File: src/rtl/commit_monitor.sv
// Purpose: watches a CPU retire stream for one run (start..halt/timeout), counts cycles and retirements, captures commits in a FIFO.
// Latency: status/counters update on the edge that sees the event; FIFO pop data is registered, valid one cycle after rd_en.
// Backpressure: none toward the CPU; a commit arriving at a full FIFO without a same-cycle pop is dropped and flags overflow.
module commit_monitor #(
   parameter int DATA_W  = 32,
   parameter int DEPTH   = 4,
   parameter int CNT_W   = 16,
   parameter int TIMEOUT = 40
) (
   input  logic                     clk,
   input  logic                     rst,
   input  logic                     start,
   input  logic                     commit_valid,
   input  logic [4:0]               commit_rd,
   input  logic [DATA_W-1:0]        commit_data,
   input  logic                     commit_halt,
   input  logic                     rd_en,
   output logic                     rd_valid,
   output logic [4:0]               rd_rd,
   output logic [DATA_W-1:0]        rd_data,
   output logic [$clog2(DEPTH):0]   fifo_count,
   output logic [CNT_W-1:0]         retired_cnt,
   output logic [CNT_W-1:0]         cycle_cnt,
   output logic                     running,
   output logic                     halted,
   output logic                     timed_out,
   output logic                     overflow
);

   localparam int AW = $clog2(DEPTH);
   localparam int EW = 5 + DATA_W;
   localparam logic [AW:0]      FULL_CNT  = (AW+1)'(DEPTH);
   localparam logic [CNT_W-1:0] LAST_CYC  = CNT_W'(TIMEOUT - 1);
   localparam logic [CNT_W-1:0] CNT_MAX   = '1;

   typedef enum logic [1:0] {
      S_IDLE    = 2'd0,
      S_RUN     = 2'd1,
      S_HALTED  = 2'd2,
      S_TIMEOUT = 2'd3
   } state_t;

   state_t          state_q;
   state_t          state_d;
   logic [EW-1:0]   mem [DEPTH];
   logic [AW-1:0]   wr_ptr;
   logic [AW-1:0]   rd_ptr;
   logic            in_run;
   logic            run_start;
   logic            do_pop;
   logic            do_push;
   logic            do_drop;
   logic            fifo_full;
   logic            halt_evt;
   logic            timeout_evt;

   // Decode of this cycle's events; the pop decision uses the occupancy before the edge,
   // so a commit pushed this cycle can never be the entry popped this cycle.
   always_comb begin
      in_run      = (state_q == S_RUN);
      run_start   = start && (state_q != S_RUN);
      fifo_full   = (fifo_count == FULL_CNT);
      do_pop      = rd_en && (fifo_count != '0);
      do_push     = in_run && commit_valid && (!fifo_full || do_pop);
      do_drop     = in_run && commit_valid && fifo_full && !do_pop;
      halt_evt    = in_run && commit_valid && commit_halt;
      timeout_evt = in_run && (cycle_cnt == LAST_CYC);
   end

   // Run-control state register.
   always_ff @(posedge clk or posedge rst) begin
      if (rst) state_q <= S_IDLE;
      else     state_q <= state_d;
   end

   // Next-state logic: halt wins over timeout on the same edge; start is ignored mid-run.
   always_comb begin
      state_d = state_q;
      case (state_q)
         S_IDLE, S_HALTED, S_TIMEOUT: begin
            if (start) state_d = S_RUN;
         end
         S_RUN: begin
            if (halt_evt)         state_d = S_HALTED;
            else if (timeout_evt) state_d = S_TIMEOUT;
         end
         default: state_d = S_IDLE;
      endcase
   end

   // Status flags straight from the registered state.
   assign running   = (state_q == S_RUN);
   assign halted    = (state_q == S_HALTED);
   assign timed_out = (state_q == S_TIMEOUT);

   // Run statistics: cleared on a new run, frozen outside RUN, retire count saturates.
   always_ff @(posedge clk or posedge rst) begin
      if (rst) begin
         cycle_cnt   <= '0;
         retired_cnt <= '0;
      end else if (run_start) begin
         cycle_cnt   <= '0;
         retired_cnt <= '0;
      end else if (in_run) begin
         cycle_cnt <= cycle_cnt + CNT_W'(1);
         if (commit_valid && (retired_cnt != CNT_MAX))
            retired_cnt <= retired_cnt + CNT_W'(1);
      end
   end

   // FIFO pointers, occupancy and sticky overflow; a new run flushes everything.
   always_ff @(posedge clk or posedge rst) begin
      if (rst) begin
         wr_ptr     <= '0;
         rd_ptr     <= '0;
         fifo_count <= '0;
         overflow   <= 1'b0;
      end else if (run_start) begin
         wr_ptr     <= '0;
         rd_ptr     <= '0;
         fifo_count <= '0;
         overflow   <= 1'b0;
      end else begin
         if (do_push) wr_ptr <= wr_ptr + AW'(1);
         if (do_pop)  rd_ptr <= rd_ptr + AW'(1);
         if (do_push && !do_pop)      fifo_count <= fifo_count + (AW+1)'(1);
         else if (do_pop && !do_push) fifo_count <= fifo_count - (AW+1)'(1);
         if (do_drop) overflow <= 1'b1;
      end
   end

   // Capture storage; no reset needed since only entries below the write pointer are ever read.
   always_ff @(posedge clk) begin
      if (do_push) mem[wr_ptr] <= {commit_rd, commit_data};
   end

   // Registered pop port: data holds its last value whenever no pop happened.
   always_ff @(posedge clk or posedge rst) begin
      if (rst) begin
         rd_valid <= 1'b0;
         rd_rd    <= '0;
         rd_data  <= '0;
      end else begin
         rd_valid <= do_pop && !run_start;
         if (do_pop && !run_start) {rd_rd, rd_data} <= mem[rd_ptr];
      end
   end

endmodule

File: config.mk
export PLATFORM = asap7
export DESIGN_NAME = commit_monitor
export DESIGN_NICKNAME = d
export VERILOG_FILES = /design/src/rtl/commit_monitor.sv
export SDC_FILE = /design/constraint.sdc
export NUM_CORES = 1
export LEC_CHECK = 0
export BUFFER_PORTS_ARGS = -buffer_cell BUFx2_ASAP7_75t_R
export CORE_MARGIN = 0.5
export CORE_UTILIZATION = 30
export CORNER = BC
export CTS_BUF_LIST = BUFx16f_ASAP7_75t_R
export DETAILED_ROUTE_END_ITERATION = 8
export SLEW_MARGIN = 20
export SYNTH_ARGS = -nofsm -noshare
export SYNTH_HDL_FRONTEND = slang
export SYNTH_SLANG_ARGS = --single-unit
File: constraint.sdc
# times in ps, capacitances in fF
create_clock -name clk -period 510 [get_ports clk]
set_input_delay 76.5 -clock clk [delete_from_list [all_inputs] [get_ports clk]]
set_output_delay 76.5 -clock clk [all_outputs]
set_load 0.5 [all_outputs]
==> flow_metrics.tcl <==
set metrics [dict create \
    status "finished clean" \
    routedWlPerCell_um 2.070 \
    synthArstFlopShare 0.3509 \
    worst_slew_pin_slew_ps 211.1 \
    cp_slowest_cell "AND4x2" \
    max_stage_delay_ps 78 \
    min_path_type "input port to flop" \
    clockRootBuffer "BUFx16f" \
    place_area_sq_um 163.7 \
    layout.nets 1343 \
    routed_wl_um 3053 \
    critPathCapture "mem[0][6]$_DFFE_PP_" \
    post-place-cells 1449 \
    startpoint_type "flop" \
    wl_m4_um 239 \
    synth_area_sq_um 151.2 \
    rsz0062_at_grt "false" \
    required_ps 561 \
    io_buffers 119 \
    vias 9950 \
    grt_max_degree 75 \
    boundaryPins 120 \
    cts_setup_buffers 0 \
    drt-pass1-iter-count 4 \
    fp.coreArea_sq_um 502.2 \
    vias_per_cell 6.746 \
    dr_wl_m3_um 1439 \
    fin_util 0.3372 \
    grt_pass1_wl_um 4753 \
    cts_tree "built" \
    instances_no_fill 1475 \
    groute.layer.m2.usage 0.1525 \
    h-tree-depth 1 \
    cts_resized 0 \
    most-common-layout-cells "167 x AO21x1, 161 x INVx1, 159 x NOR2x1, 148 x DFFHQNx1, 119 x BUFx2" \
    path_cells "INVx2 > AND3x2 > AND4x2 > BUFx6f > NOR2x1 > AO21x1" \
    clkLatencyLatePin_ps 58 \
    synth-seq-cells 228 \
    dieArea_sq_um 549.9 \
    layout_commonest_cell "AO21x1" \
    p_leak_nw 91.38 \
    routabilityCongestion 0.5272 \
    crit_path_start "state_q[0]$_DFFE_PP0P_" \
    ys_seq_area_frac 0.4860 \
    initial_utilization 0.3011 \
    grt.busiest_layer "M2" \
    cts_buffers 15 \
    drive_above_1_share 0.2406 \
    ff2ff_path_depth 6 \
    drtAntennaViolNets 0 \
    grt_pass1_vias 9160 \
    cp_max_fo 40 \
    grt-ovfl-total 0 \
    cp-end-kind "flop" \
    clock_skew_ps 8.504 \
    fmax_ghz 3.248 \
    setup_viol 0 \
    hold_viol 0 \
    min_period_ps 307.9 \
    synth.avg_cell_area_sq_um 0.1321 \
    dp.final_hpwl_um 1936 \
    clk_path_buf_depth 3 \
    vdd_drop_max_mv 5.415 \
    ys_warn_count 1 \
    area_delta_synth_final_pct 11.99 \
    synth_ff_type "DFFHQNx1" \
    die_h_um 23.45 \
    grtUsagem3 0.1314 \
    n_antenna_cell 0 \
    fin_area_sq_um 169.3 \
    arrival_ps 359 \
    setup_tns_ps 0 \
    r2r_start "state_q[0]$_DFFE_PP0P_" \
    clkTransAtPathRegs_ps 13 \
    clkSinkCount 228 \
    drc 0 \
    grtUsageTotal 0.06618 \
    synthCells 1145 \
    cts_hold_buffers 0 \
    worst-r2r-setup-slack_ps 202 \
    timing.final.ws_setup_ps 202.1 \
    setup.worst_path.class "flop to flop" \
    m4_usage 0.02120 \
    cap_viol_max_count 0 \
    drt-m2-wl_um 1271 \
    synth.distinct_cells 34 \
    r2r_end "mem[0][6]$_DFFE_PP_" \
    placementRows 83 \
    slew_headroom 0.3404 \
    maxSlewViolCount 0 \
    post-route-period-util 0.6037 \
    dp_worst_setup_slack_ps 205.7 \
    drtIter0Drc 195 \
    die_width_um 23.45 \
    power_density_nw_per_um2 19450 \
]
-- kinds of logic after synthesis --
| group | after synthesis | share of synthesized area |
|---|---|---|
| and+or+nand+nor | 361 | 0.2134 |
| AOI/OAI and AO/OA | 311 | 0.2044 |
| buffers and inverters | 236 | 0.08726 |
| DFF | 228 | 0.4860 |
| xor gates and xnor gates | 8 | 0.008678 |
| other | 1 | 0.0002893 |
-- critical path: cells and delay by family, from the launching register on --
kind / cells / cell delay [ps]
AND/OR/NAND/NOR: 3 / 134
AO/OA/AOI/OAI: 1 / 18
flip-flops: 1 / 64
buffers and inverters: 2 / 59
-- registers in the layout (all words and copies together), names as in the netlist, 2 cells and up --
register and cells:
rd_ptr 2, rd_rd 5, wr_ptr 2, retired_cnt 16
state_q 2, rd_data 32, mem 148, fifo_count 3
cycle_cnt 16
-- through the flow --
step | total power, W | hold WS (ps)
finish | 0.003293 | 31.00
CTS | 0.003316 | 26.70
floorplan | 0.002602 | 37.42
global placement | 0.002772 | 39.08
detailed placement | 0.002780 | 39.68
global route | 0.003425 | 28.18
-- power by group --
group          switching, W  internal [W]  leakage, nW  total [W]
clock              0.000257      0.000279         5.46   0.000537
combinational      0.000605      0.000735         54.4    0.00134
sequential         0.000235       0.00118         31.5    0.00142
total               0.00110       0.00220         91.4    0.00329
-- how the worst min path moves through the flow --
stage / start / endpoint / cells after the start
finish: commit_halt / state_q[0]$_DFFE_PP0P_ / 2
detailed placement: overflow$_DFFE_PP0P_ / overflow$_DFFE_PP0P_ / 1
global route: commit_halt / state_q[0]$_DFFE_PP0P_ / 2
global placement: overflow$_DFFE_PP0P_ / overflow$_DFFE_PP0P_ / 1
CTS: commit_halt / state_q[0]$_DFFE_PP0P_ / 2
floorplan: overflow$_DFFE_PP0P_ / overflow$_DFFE_PP0P_ / 1
-- final cells by class --
cell class	instances	area [sq um]
Sequential cell	228	73.48
Clock inverter	11	0.8311
Fill cell	2401	332.9
Clock buffer	15	4.811
Tie cell	80	3.499
Tap cell	166	4.841
Inverter	162	7.130
Timing Repair Buffer	133	10.19
Multi-Input combinational cell	680	64.55
-- synth_stat cells, types with 6 or more instances --
master | count | area (sq um)
XNOR2x2 | 6 | 0.9623
AND3x1 | 17 | 1.487
OA211x2 | 83 | 9.681
OR4x1 | 9 | 0.9185
DFFASRHQNx1 | 80 | 30.33
BUFx4f | 9 | 1.050
NAND2x1 | 82 | 7.173
OA21x2 | 43 | 4.389
OR5x1 | 7 | 0.8165
DFFHQNx1 | 148 | 43.16
AO21x1 | 167 | 14.61
NOR2x1 | 159 | 13.91
BUFx3 | 10 | 0.8748
AND4x1 | 9 | 0.9185
INVx1 | 160 | 6.998
OAI21x1 | 9 | 1.050
BUFx2 | 53 | 3.864
AND2x2 | 12 | 1.050
OR3x1 | 55 | 4.811
-- per-layer routing --
metal / up-vias / part of all wire
M7: - / 0
M6: 0 / 0
M5: 0 / 0.034
M4: 100 / 0.078
M3: 374 / 0.47
M2: 5500 / 0.42
M1: 3976 / -
Power figures use the tool's default switching activity.
